The PDK used here is IHP SG13G2 with a modified .lib file: the timing, capacitance and power values were changed, while the .lef, .gds and wire RC files are unchanged. All results below are for the modified .lib, and differ from what the original PDK gives.

[src/rtl/monster_sprite_renderer.sv]
// -----------------------------------------------------------------------------
// monster_sprite_renderer
//
// Display-side consumer of the packed monster state bus. Once per frame the
// monster records are snapshotted into a shadow register; every scanned pixel
// is then tested against all monster boxes in a two-stage pipeline. The result
// (hit flag, winning monster index, sprite-ROM address) goes to the pixel mux.
//
// Ports:
//   clk_vga        in   1    pixel clock, the only clock
//   rst            in   1    synchronous active-high reset
//   state_monsters in   19*MONSTERS  record i at [19i+18:19i]:
//                               bit0 present, [2:1] dir, [10:3] x, [18:11] y
//   alive          in   1    game running; low at snapshot hides all monsters
//   frame_start    in   1    one-cycle pulse at start of vertical blanking
//   pix_valid      in   1    pix_x/pix_y are an active-area pixel
//   pix_x          in   10   screen column
//   pix_y          in   10   screen row
//   hit            out  1    pixel covered by a monster sprite
//   hit_idx        out  4    lowest-index covering monster (0 when no hit)
//   sprite_addr    out  10   {dir, dy[3:0], dx[3:0]} (0 when no hit)
//   out_valid      out  1    pix_valid delayed two cycles
//   monsters_shown out  4    present records in the current snapshot
//
// Optional feature macro: MONSTER_SPRITE_FLIP_EN
//   When defined, left-moving monsters (dir 2'b10) read the sprite mirrored
//   horizontally (dx replaced by SPRITE-1-dx).
// -----------------------------------------------------------------------------
module monster_sprite_renderer #(
  parameter int unsigned MONSTERS = 12,
  parameter int unsigned SCALE_SH = 2,
  parameter int unsigned X_OFF    = 48,
  parameter int unsigned Y_OFF    = 0,
  parameter int unsigned SPRITE   = 16
) (
  input  logic                   clk_vga,
  input  logic                   rst,
  input  logic [19*MONSTERS-1:0] state_monsters,
  input  logic                   alive,
  input  logic                   frame_start,
  input  logic                   pix_valid,
  input  logic [9:0]             pix_x,
  input  logic [9:0]             pix_y,
  output logic                   hit,
  output logic [3:0]             hit_idx,
  output logic [9:0]             sprite_addr,
  output logic                   out_valid,
  output logic [3:0]             monsters_shown
);

  localparam int unsigned SGN_W  = 11;  // signed pixel offset width
  localparam int unsigned G_W    = 9;   // game-space compare width (no wrap at 255)
  localparam int unsigned IDX_W  = 4;
  localparam int unsigned OFS_W  = 4;   // sprite-local dx/dy field width
  localparam int unsigned ADDR_W = 10;

  typedef struct packed {
    logic [7:0] y;
    logic [7:0] x;
    logic [1:0] dir;
    logic       present;
  } mon_rec_t;

  // Shadow snapshot of the monster bus, held for a whole frame.
  mon_rec_t [MONSTERS-1:0] snap_q;
  mon_rec_t [MONSTERS-1:0] snap_d;
  logic     [IDX_W-1:0]    shown_d;

  // Stage-1 registers.
  logic             s1_valid;
  logic             s1_in_area;
  logic [G_W-1:0]   s1_gx;
  logic [G_W-1:0]   s1_gy;

  // Stage-1 combinational results.
  logic [SGN_W-1:0] dx_s;
  logic [SGN_W-1:0] dy_s;
  logic             in_area_d;
  logic [G_W-1:0]   gx_d;
  logic [G_W-1:0]   gy_d;

  // Stage-2 combinational results.
  logic [MONSTERS-1:0] match;
  logic                hit_d;
  logic [IDX_W-1:0]    win;
  mon_rec_t            sel;
  logic [OFS_W-1:0]    dx_off;
  logic [OFS_W-1:0]    dy_off;
  logic [IDX_W-1:0]    hit_idx_d;
  logic [ADDR_W-1:0]   addr_d;

  // Next snapshot: reload on frame_start, masking presence when the game is idle.
  // Stage 2 reads this value so a coincident frame_start is already visible.
  always_comb begin
    snap_d = snap_q;
    if (frame_start) begin
      snap_d = state_monsters;
      if (!alive) begin
        for (int i = 0; i < MONSTERS; i++) begin
          snap_d[i].present = 1'b0;
        end
      end
    end
  end

  // Population count of present records in the next snapshot.
  always_comb begin
    shown_d = '0;
    for (int i = 0; i < MONSTERS; i++) begin
      shown_d = shown_d + IDX_W'(snap_d[i].present);
    end
  end

  // Screen to game-space transform; negative offsets fall outside the play area.
  always_comb begin
    dx_s      = {1'b0, pix_x} - SGN_W'(X_OFF);
    dy_s      = {1'b0, pix_y} - SGN_W'(Y_OFF);
    in_area_d = !dx_s[SGN_W-1] && !dy_s[SGN_W-1];
    gx_d      = G_W'(dx_s >> SCALE_SH);
    gy_d      = G_W'(dy_s >> SCALE_SH);
  end

  // Per-monster box test against the stage-1 game coordinates.
  always_comb begin
    match = '0;
    for (int i = 0; i < MONSTERS; i++) begin
      match[i] = snap_d[i].present && s1_in_area && s1_valid &&
                 (s1_gx >= {1'b0, snap_d[i].x}) &&
                 (s1_gx <= {1'b0, snap_d[i].x} + G_W'(SPRITE - 1)) &&
                 (s1_gy >= {1'b0, snap_d[i].y}) &&
                 (s1_gy <= {1'b0, snap_d[i].y} + G_W'(SPRITE - 1));
    end
  end

  // Fixed-priority select: scanning downward leaves the lowest matching index.
  always_comb begin
    win = '0;
    for (int i = MONSTERS - 1; i >= 0; i--) begin
      if (match[i]) begin
        win = IDX_W'(i);
      end
    end
  end

  // Sprite-local address of the winning monster.
  always_comb begin
    hit_d  = |match;
    sel    = snap_d[win];
    dx_off = OFS_W'(s1_gx - {1'b0, sel.x});
    dy_off = OFS_W'(s1_gy - {1'b0, sel.y});
`ifdef MONSTER_SPRITE_FLIP_EN
    // Left-movers reuse the right-facing image mirrored horizontally.
    if (sel.dir == 2'b10) begin
      dx_off = OFS_W'(SPRITE - 1) - dx_off;
    end
`endif
    hit_idx_d = '0;
    addr_d    = '0;
    if (hit_d) begin
      hit_idx_d = win;
      addr_d    = {sel.dir, dy_off, dx_off};
    end
  end

  // Snapshot, stage-1 and stage-2 registers.
  always_ff @(posedge clk_vga) begin
    if (rst) begin
      snap_q         <= '0;
      monsters_shown <= '0;
      s1_valid       <= 1'b0;
      s1_in_area     <= 1'b0;
      s1_gx          <= '0;
      s1_gy          <= '0;
      hit            <= 1'b0;
      hit_idx        <= '0;
      sprite_addr    <= '0;
      out_valid      <= 1'b0;
    end else begin
      snap_q         <= snap_d;
      monsters_shown <= shown_d;
      s1_valid       <= pix_valid;
      s1_in_area     <= in_area_d;
      s1_gx          <= gx_d;
      s1_gy          <= gy_d;
      hit            <= hit_d;
      hit_idx        <= hit_idx_d;
      sprite_addr    <= addr_d;
      out_valid      <= s1_valid;
    end
  end

endmodule

[config.mk]
export PLATFORM = ihp-sg13g2
export DESIGN_NAME = monster_sprite_renderer
export DESIGN_NICKNAME = d
export VERILOG_FILES = /design/src/rtl/monster_sprite_renderer.sv
export SDC_FILE = /design/constraint.sdc
export NUM_CORES = 1
export LEC_CHECK = 0
export ABC_AREA = 1
export ABC_CLOCK_PERIOD_IN_PS = 3700
export BUFFER_PORTS_ARGS = -buffer_cell sg13g2_buf_2
export CORE_MARGIN = 25
export CORE_UTILIZATION = 45
export DETAILED_ROUTE_END_ITERATION = 8
export GPL_TIMING_DRIVEN = 0
export LIB_FILES = /design/modified/sg13g2_stdcell_typ_1p20V_25C.lib
export SETUP_SLACK_MARGIN = 0.4
export SLEW_MARGIN = 30
export SYNTH_ARGS = -nofsm -noshare
export SYNTH_HDL_FRONTEND = slang
export SYNTH_SLANG_ARGS = --single-unit
[constraint.sdc]
create_clock -name clk_vga -period 3.7 [get_ports clk_vga]
set_input_delay 0.555 -clock clk_vga [delete_from_list [all_inputs] [get_ports clk_vga]]
set_output_delay 0.555 -clock clk_vga [all_outputs]
set_load 0.05 [all_outputs]
[ihp-sg13g2_excerpts/config.mk]
# Some lines of ihp-sg13g2/config.mk
# A value set with ?= is a default, which the design's own settings replace.
export DONT_USE_CELLS += \
sg13g2_lgcp_1 \
sg13g2_sighold \
sg13g2_slgcp_1 \
sg13g2_dfrbp_2
export MIN_ROUTING_LAYER    ?= Metal2
export MAX_ROUTING_LAYER    ?= Metal5
[ihp-sg13g2_excerpts/tech.lef]
# Some lines of ihp-sg13g2/lef/sg13g2_tech.lef
LAYER Metal1
  TYPE ROUTING ;
  DIRECTION HORIZONTAL ;
  PITCH 0.42 ;
  WIDTH 0.16 ;
END Metal1
LAYER Metal2
  TYPE ROUTING ;
  DIRECTION VERTICAL ;
  PITCH 0.48 ;
  WIDTH 0.20 ;
END Metal2
LAYER Metal3
  TYPE ROUTING ;
  DIRECTION HORIZONTAL ;
  PITCH 0.42 ;
  WIDTH 0.20 ;
END Metal3
LAYER Metal4
  TYPE ROUTING ;
  DIRECTION VERTICAL ;
  PITCH 0.48 ;
  WIDTH 0.20 ;
END Metal4
LAYER Metal5
  TYPE ROUTING ;
  DIRECTION HORIZONTAL ;
  PITCH 0.42 ;
  WIDTH 0.20 ;
END Metal5
# Some lines of ihp-sg13g2/lef/sg13g2_stdcell.lef
SITE CoreSite
  CLASS CORE ;
  SIZE 0.48 BY 3.78 ;
END CoreSite
[ihp-sg13g2_excerpts/setRC.tcl]
# Some lines of ihp-sg13g2/setRC.tcl
# kohm/um and pF/um, for estimates until the routed wires are extracted.
set_layer_rc -layer Metal2 -resistance 2.53519E-03 -capacitance 1.69121E-04
set_layer_rc -layer Metal3 -resistance 1.54329E-03 -capacitance 1.82832E-04
set_layer_rc -layer Metal4 -resistance 6.31424E-04 -capacitance 1.66454E-04
set_layer_rc -layer Metal5 -resistance 6.84051E-04 -capacitance 8.57431E-05
set_wire_rc -signal -resistance 2.07259E-03 -capacitance 1.73072E-04
set_wire_rc -clock -resistance 2.48603E-03 -capacitance 1.44812E-04
[ihp-sg13g2_excerpts/modified/cells.lib]
/* modified .lib (not the original values) */
/* An excerpt, not the whole library; the values are the modified ones that the flow read. Cells:
   for some kinds of gate, the type with the most instances after synthesis. It also covers part of
   the worst setup path after synthesis. Some of that path's arcs have their delay table, with only
   the index points near the path's slews and loads. Where several tables fit an arc's edges, the
   slowest sets its delay; tables that set no delay on this path are left out. Further tables are
   examples, with their first few index points only. Other cells, attributes and tables are omitted.
   */
/* /design/modified/sg13g2_stdcell_typ_1p20V_25C.lib (modified) */
library (sg13g2_stdcell_typ_1p20V_25C) {
  delay_model : table_lookup;
  capacitive_load_unit (1,pf);
  leakage_power_unit : "1pW";
  time_unit : "1ns";
  voltage_unit : "1V";
  nom_voltage : 1.2;
  power_lut_template (POWER_7x7ds1) {
    variable_1 : input_transition_time;
    variable_2 : total_output_net_capacitance;
  }
  lu_table_template (TIMING_DELAY_7x7ds1) {
    variable_1 : input_net_transition;
    variable_2 : total_output_net_capacitance;
  }
  power_lut_template (passive_POWER_7x1ds1) {
    variable_1 : input_transition_time;
  }
  cell (sg13g2_a21oi_1) {
    area : 9.072;
    cell_leakage_power : 113.332;
    pin (Y) {
      direction : "output";
      function : "!((A1*A2)+B1)";
      timing () {
        related_pin : "A1";
        timing_sense : negative_unate;
        timing_type : combinational;
        cell_rise (TIMING_DELAY_7x7ds1) {
          index_1 ("0.0186, 0.0966");
          index_2 ("0.001, 0.0234, 0.039");
          values ( \
            "0.0417501, 0.159046, 0.239175", \
            "0.0646565, 0.187934, 0.268441" \
          );
        }
      }
    }
    pin (A1) {
      direction : "input";
      capacitance : 0.0030742;
      rise_capacitance : 0.00304564;
      fall_capacitance : 0.00310276;
    }
    pin (A2) {
      direction : "input";
      capacitance : 0.00311048;
      rise_capacitance : 0.00315774;
      fall_capacitance : 0.00306322;
    }
    pin (B1) {
      direction : "input";
      capacitance : 0.00293586;
      rise_capacitance : 0.00300778;
      fall_capacitance : 0.00286395;
    }
  }
  cell (sg13g2_and2_1) {
    area : 9.072;
    cell_leakage_power : 159.628;
    pin (X) {
      direction : "output";
      function : "(A*B)";
      timing () {
        related_pin : "A";
        timing_sense : positive_unate;
        timing_type : combinational;
        cell_rise (TIMING_DELAY_7x7ds1) {
          index_1 ("0.0186, 0.0966, 0.174");
          index_2 ("0.001, 0.0234");
          values ( \
            "0.053038, 0.108066", \
            "0.0787898, 0.134596", \
            "0.0956888, 0.152156" \
          );
        }
      }
    }
    pin (A) {
      direction : "input";
      capacitance : 0.0029748;
      rise_capacitance : 0.00297691;
      fall_capacitance : 0.00297267;
    }
    pin (B) {
      direction : "input";
      capacitance : 0.00296726;
      rise_capacitance : 0.00302971;
      fall_capacitance : 0.00290481;
    }
  }
  cell (sg13g2_buf_1) {
    area : 7.2576;
    cell_leakage_power : 91.5631;
    pin (X) {
      direction : "output";
      function : "A";
    }
    pin (A) {
      direction : "input";
      capacitance : 0.00330455;
      rise_capacitance : 0.00334739;
      fall_capacitance : 0.00326171;
    }
  }
  cell (sg13g2_buf_8) {
    area : 23.5872;
    pin (X) {
      direction : "output";
      function : "A";
      timing () {
        related_pin : "A";
        timing_sense : positive_unate;
        timing_type : combinational;
        cell_rise (TIMING_DELAY_7x7ds1) {
          index_1 ("0.0186, 0.0966");
          index_2 ("0.001, 0.1872, 0.312");
          values ( \
            "0.0363158, 0.0836622, 0.112176", \
            "0.060891, 0.109002, 0.137418" \
          );
        }
      }
    }
    pin (A) {
      direction : "input";
      capacitance : 0.012506;
      rise_capacitance : 0.0127149;
      fall_capacitance : 0.0122972;
    }
  }
  cell (sg13g2_dfrbpq_1) {
    area : 48.9888;
    cell_leakage_power : 643.25;
    pin (Q) {
      direction : "output";
      function : "IQ";
      timing () {
        related_pin : "CLK";
        timing_sense : non_unate;
        timing_type : rising_edge;
        cell_rise (TIMING_DELAY_7x7ds1) {
          index_1 ("0.0186, 0.0966");
          index_2 ("0.001, 0.0234, 0.039");
          values ( \
            "0.118797, 0.168383, 0.201303", \
            "0.147351, 0.197374, 0.230382" \
          );
        }
      }
    }
    pin (CLK) {
      direction : "input";
      capacitance : 0.00324053;
      rise_capacitance : 0.00347414;
      fall_capacitance : 0.00296797;
      internal_power () {
        rise_power (passive_POWER_7x1ds1) {
          index_1 ("0.0186, 0.0966, 0.174");
          values ( \
            "0.00894791, 0.00863501, 0.00865639" \
          );
        }
      }
    }
    pin (D) {
      direction : "input";
      capacitance : 0.00166096;
      rise_capacitance : 0.00164915;
      fall_capacitance : 0.00167277;
    }
    pin (RESET_B) {
      direction : "input";
      capacitance : 0.00595139;
      rise_capacitance : 0.00596301;
      fall_capacitance : 0.0059417;
    }
    ff (IQ,IQN) {
      clear : "RESET_B'";
      clocked_on : "CLK";
      next_state : "D";
    }
  }
  cell (sg13g2_inv_1) {
    area : 5.4432;
    cell_leakage_power : 56.0728;
    pin (Y) {
      direction : "output";
      function : "!(A)";
      internal_power () {
        related_pin : "A";
        rise_power (POWER_7x7ds1) {
          index_1 ("0.0186, 0.0966, 0.174");
          index_2 ("0.001, 0.0234");
          values ( \
            "0.000895838, 0.00115199", \
            "0.000895573, 0.0010094", \
            "0.00100383, 0.000976538" \
          );
        }
      }
    }
    pin (A) {
      direction : "input";
      capacitance : 0.00295347;
      rise_capacitance : 0.00300678;
      fall_capacitance : 0.00290018;
    }
  }
  cell (sg13g2_inv_8) {
    area : 18.144;
    pin (Y) {
      direction : "output";
      function : "!(A)";
      timing () {
        related_pin : "A";
        timing_sense : negative_unate;
        timing_type : combinational;
        cell_rise (TIMING_DELAY_7x7ds1) {
          index_1 ("0.0186, 0.0966");
          index_2 ("0.001, 0.1872, 0.312");
          values ( \
            "0.00996234, 0.051623, 0.0781288", \
            "0.0183303, 0.0774791, 0.105057" \
          );
        }
      }
    }
    pin (A) {
      direction : "input";
      capacitance : 0.0231242;
      rise_capacitance : 0.0235377;
      fall_capacitance : 0.0227108;
    }
  }
  cell (sg13g2_mux2_1) {
    area : 18.144;
    cell_leakage_power : 320.241;
    pin (X) {
      direction : "output";
      function : "(!S*A0)+(S*A1)";
      timing () {
        related_pin : "A0";
        timing_sense : positive_unate;
        timing_type : combinational;
        cell_rise (TIMING_DELAY_7x7ds1) {
          index_1 ("0.0186, 0.0966, 0.174");
          index_2 ("0.001, 0.0234");
          values ( \
            "0.0645429, 0.122237", \
            "0.0935559, 0.151521", \
            "0.113299, 0.171994" \
          );
        }
      }
    }
    pin (A0) {
      direction : "input";
      capacitance : 0.00380935;
      rise_capacitance : 0.00386752;
      fall_capacitance : 0.00375117;
    }
    pin (A1) {
      direction : "input";
      capacitance : 0.00395192;
      rise_capacitance : 0.00400985;
      fall_capacitance : 0.00389398;
    }
    pin (S) {
      direction : "input";
      capacitance : 0.00691892;
      rise_capacitance : 0.00698233;
      fall_capacitance : 0.00685552;
    }
  }
  cell (sg13g2_nand2_1) {
    area : 7.2576;
    cell_leakage_power : 122.681;
    pin (Y) {
      direction : "output";
      function : "!(A*B)";
      internal_power () {
        related_pin : "B";
        rise_power (POWER_7x7ds1) {
          index_1 ("0.0186, 0.0966");
          index_2 ("0.001, 0.0234");
          values ( \
            "0.00180306, 0.00193944", \
            "0.00166205, 0.00181361" \
          );
        }
      }
    }
    pin (A) {
      direction : "input";
      capacitance : 0.00291479;
      rise_capacitance : 0.00295692;
      fall_capacitance : 0.00287266;
    }
    pin (B) {
      direction : "input";
      capacitance : 0.0030079;
      rise_capacitance : 0.00312699;
      fall_capacitance : 0.0028888;
    }
  }
  cell (sg13g2_nand2_2) {
    area : 10.8864;
    pin (Y) {
      direction : "output";
      function : "!(A*B)";
      timing () {
        related_pin : "A";
        timing_sense : negative_unate;
        timing_type : combinational;
        cell_fall (TIMING_DELAY_7x7ds1) {
          index_1 ("0.0186, 0.0966");
          index_2 ("0.001, 0.0468, 0.078");
          values ( \
            "0.0219296, 0.101505, 0.154038", \
            "0.0384447, 0.134209, 0.187381" \
          );
        }
      }
    }
    pin (A) {
      direction : "input";
      capacitance : 0.00564754;
      rise_capacitance : 0.00574106;
      fall_capacitance : 0.00555402;
    }
    pin (B) {
      direction : "input";
      capacitance : 0.00577026;
      rise_capacitance : 0.00601183;
      fall_capacitance : 0.00552869;
    }
  }
  cell (sg13g2_nor2_1) {
    area : 7.2576;
    cell_leakage_power : 98.679;
    pin (Y) {
      direction : "output";
      function : "!(A+B)";
      timing () {
        related_pin : "A";
        timing_sense : negative_unate;
        timing_type : combinational;
        cell_rise (TIMING_DELAY_7x7ds1) {
          index_1 ("0.0186, 0.0966");
          index_2 ("0.001, 0.0234, 0.039");
          values ( \
            "0.0427869, 0.176375, 0.26795", \
            "0.0669228, 0.208121, 0.300003" \
          );
        }
      }
    }
    pin (A) {
      direction : "input";
      capacitance : 0.00398329;
      rise_capacitance : 0.00394596;
      fall_capacitance : 0.00402063;
    }
    pin (B) {
      direction : "input";
      capacitance : 0.00382397;
      rise_capacitance : 0.00392053;
      fall_capacitance : 0.0037274;
    }
  }
  cell (sg13g2_o21ai_1) {
    area : 9.072;
    cell_leakage_power : 177.296;
    pin (Y) {
      direction : "output";
      function : "!((A1+A2)*B1)";
      timing () {
        related_pin : "B1";
        timing_sense : negative_unate;
        timing_type : combinational;
        when : "(!A1 * A2)";
        cell_rise (TIMING_DELAY_7x7ds1) {
          index_1 ("0.0186, 0.0966, 0.174");
          index_2 ("0.001, 0.0234");
          values ( \
            "0.0283082, 0.112172", \
            "0.0539914, 0.159036", \
            "0.0675133, 0.198126" \
          );
        }
      }
    }
    pin (A1) {
      direction : "input";
      capacitance : 0.003911;
      rise_capacitance : 0.00401845;
      fall_capacitance : 0.00380355;
    }
    pin (A2) {
      direction : "input";
      capacitance : 0.0038751;
      rise_capacitance : 0.00409195;
      fall_capacitance : 0.00365825;
    }
    pin (B1) {
      direction : "input";
      capacitance : 0.00372317;
      rise_capacitance : 0.00382756;
      fall_capacitance : 0.00361878;
    }
  }
  cell (sg13g2_or2_1) {
    area : 9.072;
    cell_leakage_power : 147.066;
    pin (X) {
      direction : "output";
      function : "(A+B)";
      timing () {
        related_pin : "B";
        timing_sense : positive_unate;
        timing_type : combinational;
        cell_rise (TIMING_DELAY_7x7ds1) {
          index_1 ("0.0186, 0.0966, 0.174, 0.3294");
          index_2 ("0.001, 0.0234, 0.039");
          values ( \
            "0.0548002, 0.123707, 0.169198", \
            "0.0906828, 0.160321, 0.205967", \
            "0.113183, 0.183706, 0.229181", \
            "0.144293, 0.21846, 0.263711" \
          );
        }
      }
    }
    pin (A) {
      direction : "input";
      capacitance : 0.00288844;
      rise_capacitance : 0.00287738;
      fall_capacitance : 0.00289948;
    }
    pin (B) {
      direction : "input";
      capacitance : 0.00268763;
      rise_capacitance : 0.00274828;
      fall_capacitance : 0.00262697;
    }
  }
  cell (sg13g2_tiehi) {
    area : 7.2576;
    cell_leakage_power : 98.7124;
    pin (L_HI) {
      direction : "output";
      function : "1";
    }
  }
  cell (sg13g2_xnor2_1) {
    area : 14.5152;
    cell_leakage_power : 222.034;
    pin (Y) {
      direction : "output";
      function : "!(A^B)";
      timing () {
        related_pin : "B";
        timing_sense : positive_unate;
        timing_type : combinational;
        when : "A";
        cell_rise (TIMING_DELAY_7x7ds1) {
          index_1 ("0.0186, 0.0966, 0.174");
          index_2 ("0.001, 0.0234");
          values ( \
            "0.0592226, 0.11736", \
            "0.087288, 0.146736", \
            "0.105861, 0.166086" \
          );
        }
      }
      timing () {
        related_pin : "B";
        timing_sense : non_unate;
        timing_type : combinational;
        cell_rise (TIMING_DELAY_7x7ds1) {
          index_1 ("0.0186, 0.0966");
          index_2 ("0.001, 0.0234");
          values ( \
            "0.0410118, 0.156783", \
            "0.065632, 0.188114" \
          );
        }
      }
    }
    pin (A) {
      direction : "input";
      capacitance : 0.00719589;
      rise_capacitance : 0.00723837;
      fall_capacitance : 0.00715341;
    }
    pin (B) {
      direction : "input";
      capacitance : 0.00651304;
      rise_capacitance : 0.0065403;
      fall_capacitance : 0.00648577;
    }
  }
}
Results with the modified .lib:
Cells and area after synthesis, for the excerpt's cell types
- instances and area (cell ; count ; area of all instances (um^2)):
    nand2_1 ; 1249 ; 9064.7
    inv_1 ; 762 ; 4147.7
    dfrbpq_1 ; 267 ; 13080.0
    o21ai_1 ; 201 ; 1823.5
    buf_1 ; 131 ; 950.7
    a21oi_1 ; 105 ; 952.6
    nand2_2 ; 66 ; 718.5
    buf_8 ; 31 ; 731.2
    xnor2_1 ; 25 ; 362.9
    mux2_1 ; 17 ; 308.4
    nor2_1 ; 8 ; 58.1
    or2_1 ; 7 ; 63.5
    and2_1 ; 2 ; 18.1
    inv_8 ; 1 ; 18.1
    tiehi ; 1 ; 7.3
    types not in the excerpt (17) ; 885 ; 9521.9
    all cells ; 3758 ; 41827.3

Cell delays on the worst setup path before layout
No wires, ideal clock.
- path kind: input to register
- input arrival: 0.5550 ns
- arc by arc (cell ; arc ; transitions ; slew at the input (ns) ; output load (pF) ; arc delay (ns)):
    inv_8 ; A to Y ; fall to rise ; 0.0000 ; 0.0245 ; 0.0127
    buf_8 ; A to X ; rise to rise ; 0.0104 ; 0.0695 ; 0.0511
    buf_16 ; A to X ; rise to rise ; 0.0307 ; 0.0833 ; 0.0508
    buf_16 ; A to X ; rise to rise ; 0.0227 ; 0.0697 ; 0.0465
    buf_16 ; A to X ; rise to rise ; 0.0204 ; 0.0556 ; 0.0440
    buf_16 ; A to X ; rise to rise ; 0.0180 ; 0.0669 ; 0.0447
    buf_16 ; A to X ; rise to rise ; 0.0198 ; 0.0512 ; 0.0432
    buf_8 ; A to X ; rise to rise ; 0.0173 ; 0.0426 ; 0.0465
    buf_8 ; A to X ; rise to rise ; 0.0224 ; 0.0400 ; 0.0474
    buf_8 ; A to X ; rise to rise ; 0.0217 ; 0.0401 ; 0.0472
    buf_8 ; A to X ; rise to rise ; 0.0217 ; 0.0309 ; 0.0449
    nand2_1 ; A to Y ; rise to fall ; 0.0188 ; 0.0036 ; 0.0326
    [7 not listed] ; n/a ; n/a ; n/a ; n/a ; n/a
    or2_1 ; B to X ; fall to fall ; 0.0512 ; 0.0057 ; 0.1188
    nand2_1 ; A to Y ; fall to rise ; 0.0384 ; 0.0065 ; 0.0358
    xnor2_1 ; B to Y ; rise to rise ; 0.0376 ; 0.0057 ; 0.0783
    or2_1 ; B to X ; rise to rise ; 0.0698 ; 0.0060 ; 0.0938
    nand2_1 ; A to Y ; rise to fall ; 0.0417 ; 0.0065 ; 0.0484
    xnor2_1 ; B to Y ; fall to rise ; 0.0415 ; 0.0085 ; 0.0876
    nand2_2 ; A to Y ; rise to fall ; 0.0889 ; 0.0080 ; 0.0512
    nand2b_2 ; A_N to Y ; fall to fall ; 0.0445 ; 0.0065 ; 0.0864
    o21ai_1 ; B1 to Y ; fall to rise ; 0.0360 ; 0.0085 ; 0.0636
    or2_1 ; B to X ; rise to rise ; 0.1319 ; 0.0029 ; 0.1070
    nand3_1 ; A to Y ; rise to fall ; 0.0284 ; 0.0029 ; 0.0465
    inv_1 ; A to Y ; fall to rise ; 0.0448 ; 0.0016 ; 0.0178
- arrival: 2.4725 ns
- required time: 3.6139 ns
- path slack: 1.1415 ns

Results with the modified .lib:
==> flow_summary_export.csv <==
group,metric,value,unit
critical_path,worstSetupEndpointType,"flip-flop",
synth,syn_area_per_cell,11.1,um2
clocking,cts_made_buffers,43,
routing,first_pass_iters,5,
critical_path,worst-setup-path-type,"in2reg",
die,core,0.0920,mm2
power_and_ir_drop,p_total,7.64,mW
routing,wl_metal4,10.3,mm
die,well_tap_count,0,
global_routing,grt_pass1_wl,194,mm
hold_path,holdCritPathClass,"reg2reg",
global_routing,overflow,0,
cells_and_area,regArea,0.0131,mm2
placed_design,port_buffers,267,
synth,postSynthCellCount,3758,
clocking,clockRootBuffer,"buf_16",
synth,synth_commonest_cells,"nand2_1, inv_1, nand3_1",
sta,rsz0062_at_grt,"yes",
synth,synth.distinct_cells,32,
sta,min_period,3.29,ns
synth,synth_seq_cells,267,
clocking,clock-sinks,267,
routing,wl_per_cell,30.5,um
clocking,tritoncts,"done",
critical_path,crit_start,"frame_start",
sta,drv_slew,0,
placed_design,place_inst,4453,
routing,route.metal3.wl,69.7,mm
die,rows,80,
global_routing,antenna_found_initial,0,
cells_and_area,n_fill_cell,5602,
clocking,clk_latency,0.20,ns
synth,yosysMostFrequentCell,"nand2_1",
critical_path,startpoint_type,"input port",
run,maxCapViolations,0,
global_routing,grt_max_degree,9,
sta,setup_viol,0,
cells_and_area,layout.cells.non_filler,4610,
sta,fmax,304,MHz
sta,tns,0,ns
routing,antenna_left,0,
sta,max_slew.worst_pin.slew,0.651,ns
global_routing,grt_use_total,14.1,%
die,fp.dieW,355,um
die,die-area,0.126,mm2
routing,drc,0,
critical_path,timing.rr.start,"s1_gx[0]",
sta,hold_viol,0,
sta,relSlewSlack,74.0,%
outcome,outcome,"finished, final reports clean",
critical_path,r2r_slack,0.86,ns
clocking,clk_pin_slew,0.02,ns
synth,ys_seq_area_share,31.3,%
clocking,clockBufferDepth,3,
critical_path,slowest_delay,0.15,ns
synth,synth.top_cells.by_area,"dfrbpq_1, nand2_1, inv_1",
critical_path,endpoint,"sprite_addr[3]",
placed_design,place.gp.congestion,0.543,
synth,synth_warnings,1,
critical_path,cp.arrival,3.40,ns
die,io_pins,273,
critical_path,reg2reg_depth,37,
critical_path,crit_slowest_cell,"nand4_1",
routing,routed_wl,141,mm
sta,finClkSkew,0.00679,ns
die,die_h,355,um
synth,yosysTopAreaCellShare,31.3,%
critical_path,required,3.81,ns
synth,synth_area,0.0418,mm2
die,start_util,45.5,%
sta,drv_fanout,0,
cells_and_area,final_nets,4858,
routing,first_iter_violations,2039,
routing,via_per_inst,5.51,
synth,ys.flop_type,"dfrbpq_1",
cells_and_area,insertedDiodeCount,0,
routing,metal2Wirelength,59.6,mm
power_and_ir_drop,ir_worst_vdd,0.00749,V
global_routing,grt_pass1_vias,23900,
power_and_ir_drop,powerDensity,145,mW/mm2
routing,vias,25400,
synth,synth_area_leader_cell,"dfrbpq_1",
placed_design,dp_hpwl,116,mm
critical_path,cp_common_cell,"buf_8",
power_and_ir_drop,total_leakage_power,4210,nW
sta,fin_crit_sh,89.0,%
cells_and_area,multi_input_area,0.0218,mm2
clocking,cts.htree.levels,3,
cells_and_area,final_layout_size_suffix_gt1_share,15.6,%
critical_path,cp_max_fo,8,
critical_path,reg2reg_to,"sprite_addr[3]",
cells_and_area,syn2layout_area_growth,25.5,%
-- cell families after synthesis --
kind of cell           synth area share, %
buffers and inverters                 17.2
multiplexers                         0.737
AO/OA/AOI/OAI                         10.9
flip-flops                            31.3
XOR/XNOR                              1.49
other                               0.0174
AND/OR/NAND/NOR                       38.4
-- final cells by class --
cell class	count	share of cell area, %
Buffer	218	6.14
Clock buffer	50	4.28
Multi-Input combinational cell	2487	41.5
Inverter	785	8.29
Tie cell	267	3.69
Timing Repair Buffer	536	11.2
Sequential cell	267	24.9
-- cells in the final DEF, fill, tap and decap left out, drive strengths merged --
cell	instances
a21o	73
a21oi	162
a221oi	1
a22oi	1
and2	2
buf	804
dfrbpq	267
inv	785
mux2	17
nand2	1315
nand2b	221
nand3	377
nand3b	18
nand4	38
nor2	10
nor2b	1
o21ai	201
or2	7
tiehi	267
xnor2	25
xor2	18
-- flip-flops by register name (all words and copies together) (netlist names) --
name,flops
s1_gx,9
out_valid,1
hit_idx,4
sprite_addr,10
s1_valid,1
hit,1
s1_in_area,1
monsters_shown,4
s1_gy,8
snap_q,228
-- repair_timing --
| item | in CTS | in global routing |
|---|---|---|
| resized for setup | 218 | 84 |
| hold buffers | 0 | 0 |
| pin swaps | 50 | 53 |
| setup buffers | 54 | 53 |
| setup endpoints to repair | 84 | 15 |
-- critical path: cells and delay by family --
family | cells | cell delay, ns
buffers and inverters | 22 | 1.26
and+or+nand+nor | 17 | 1.14
AOI/OAI and AO/OA | 4 | 0.41
-- routing by layer --
metal | up-vias | share of wire [%] | global-route usage [%]
Metal5 | - | 0.69 | 0.221
Metal4 | 70 | 7.3 | 0.649
Metal3 | 1181 | 50 | 25.5
Metal2 | 11100 | 42 | 30.4
Metal1 | 13000 | - | -
-- report_power, final --
part / internal [mW] / switching [mW]
Sequential: 3.32 / 0.0325
Clock: 1.25 / 1.23
Combinational: 0.587 / 1.22
-- stage by stage --
stage          hold WS (ns)  util, %  setup WS (ns)  area, um2
2_1_floorplan         0.185        -           1.14      43800
3_3_place_gp          0.236     50.2          0.170      46200
3_5_place_dp          0.245     51.5          -2.14      47400
4_1_cts               0.238     55.9          0.393      51400
5_1_grt               0.257     57.1          0.230      52500
6_report              0.244     57.1          0.408      52500
-- worst min path at each step --
stage	startpoint	depth (start not counted)	to
4_1_cts	s1_valid	2	out_valid
5_1_grt	s1_valid	2	out_valid
2_1_floorplan	s1_valid	2	out_valid
6_report	s1_valid	2	out_valid
3_3_place_gp	s1_valid	2	out_valid
3_5_place_dp	s1_valid	2	out_valid
Power figures use the tool's default switching activity.
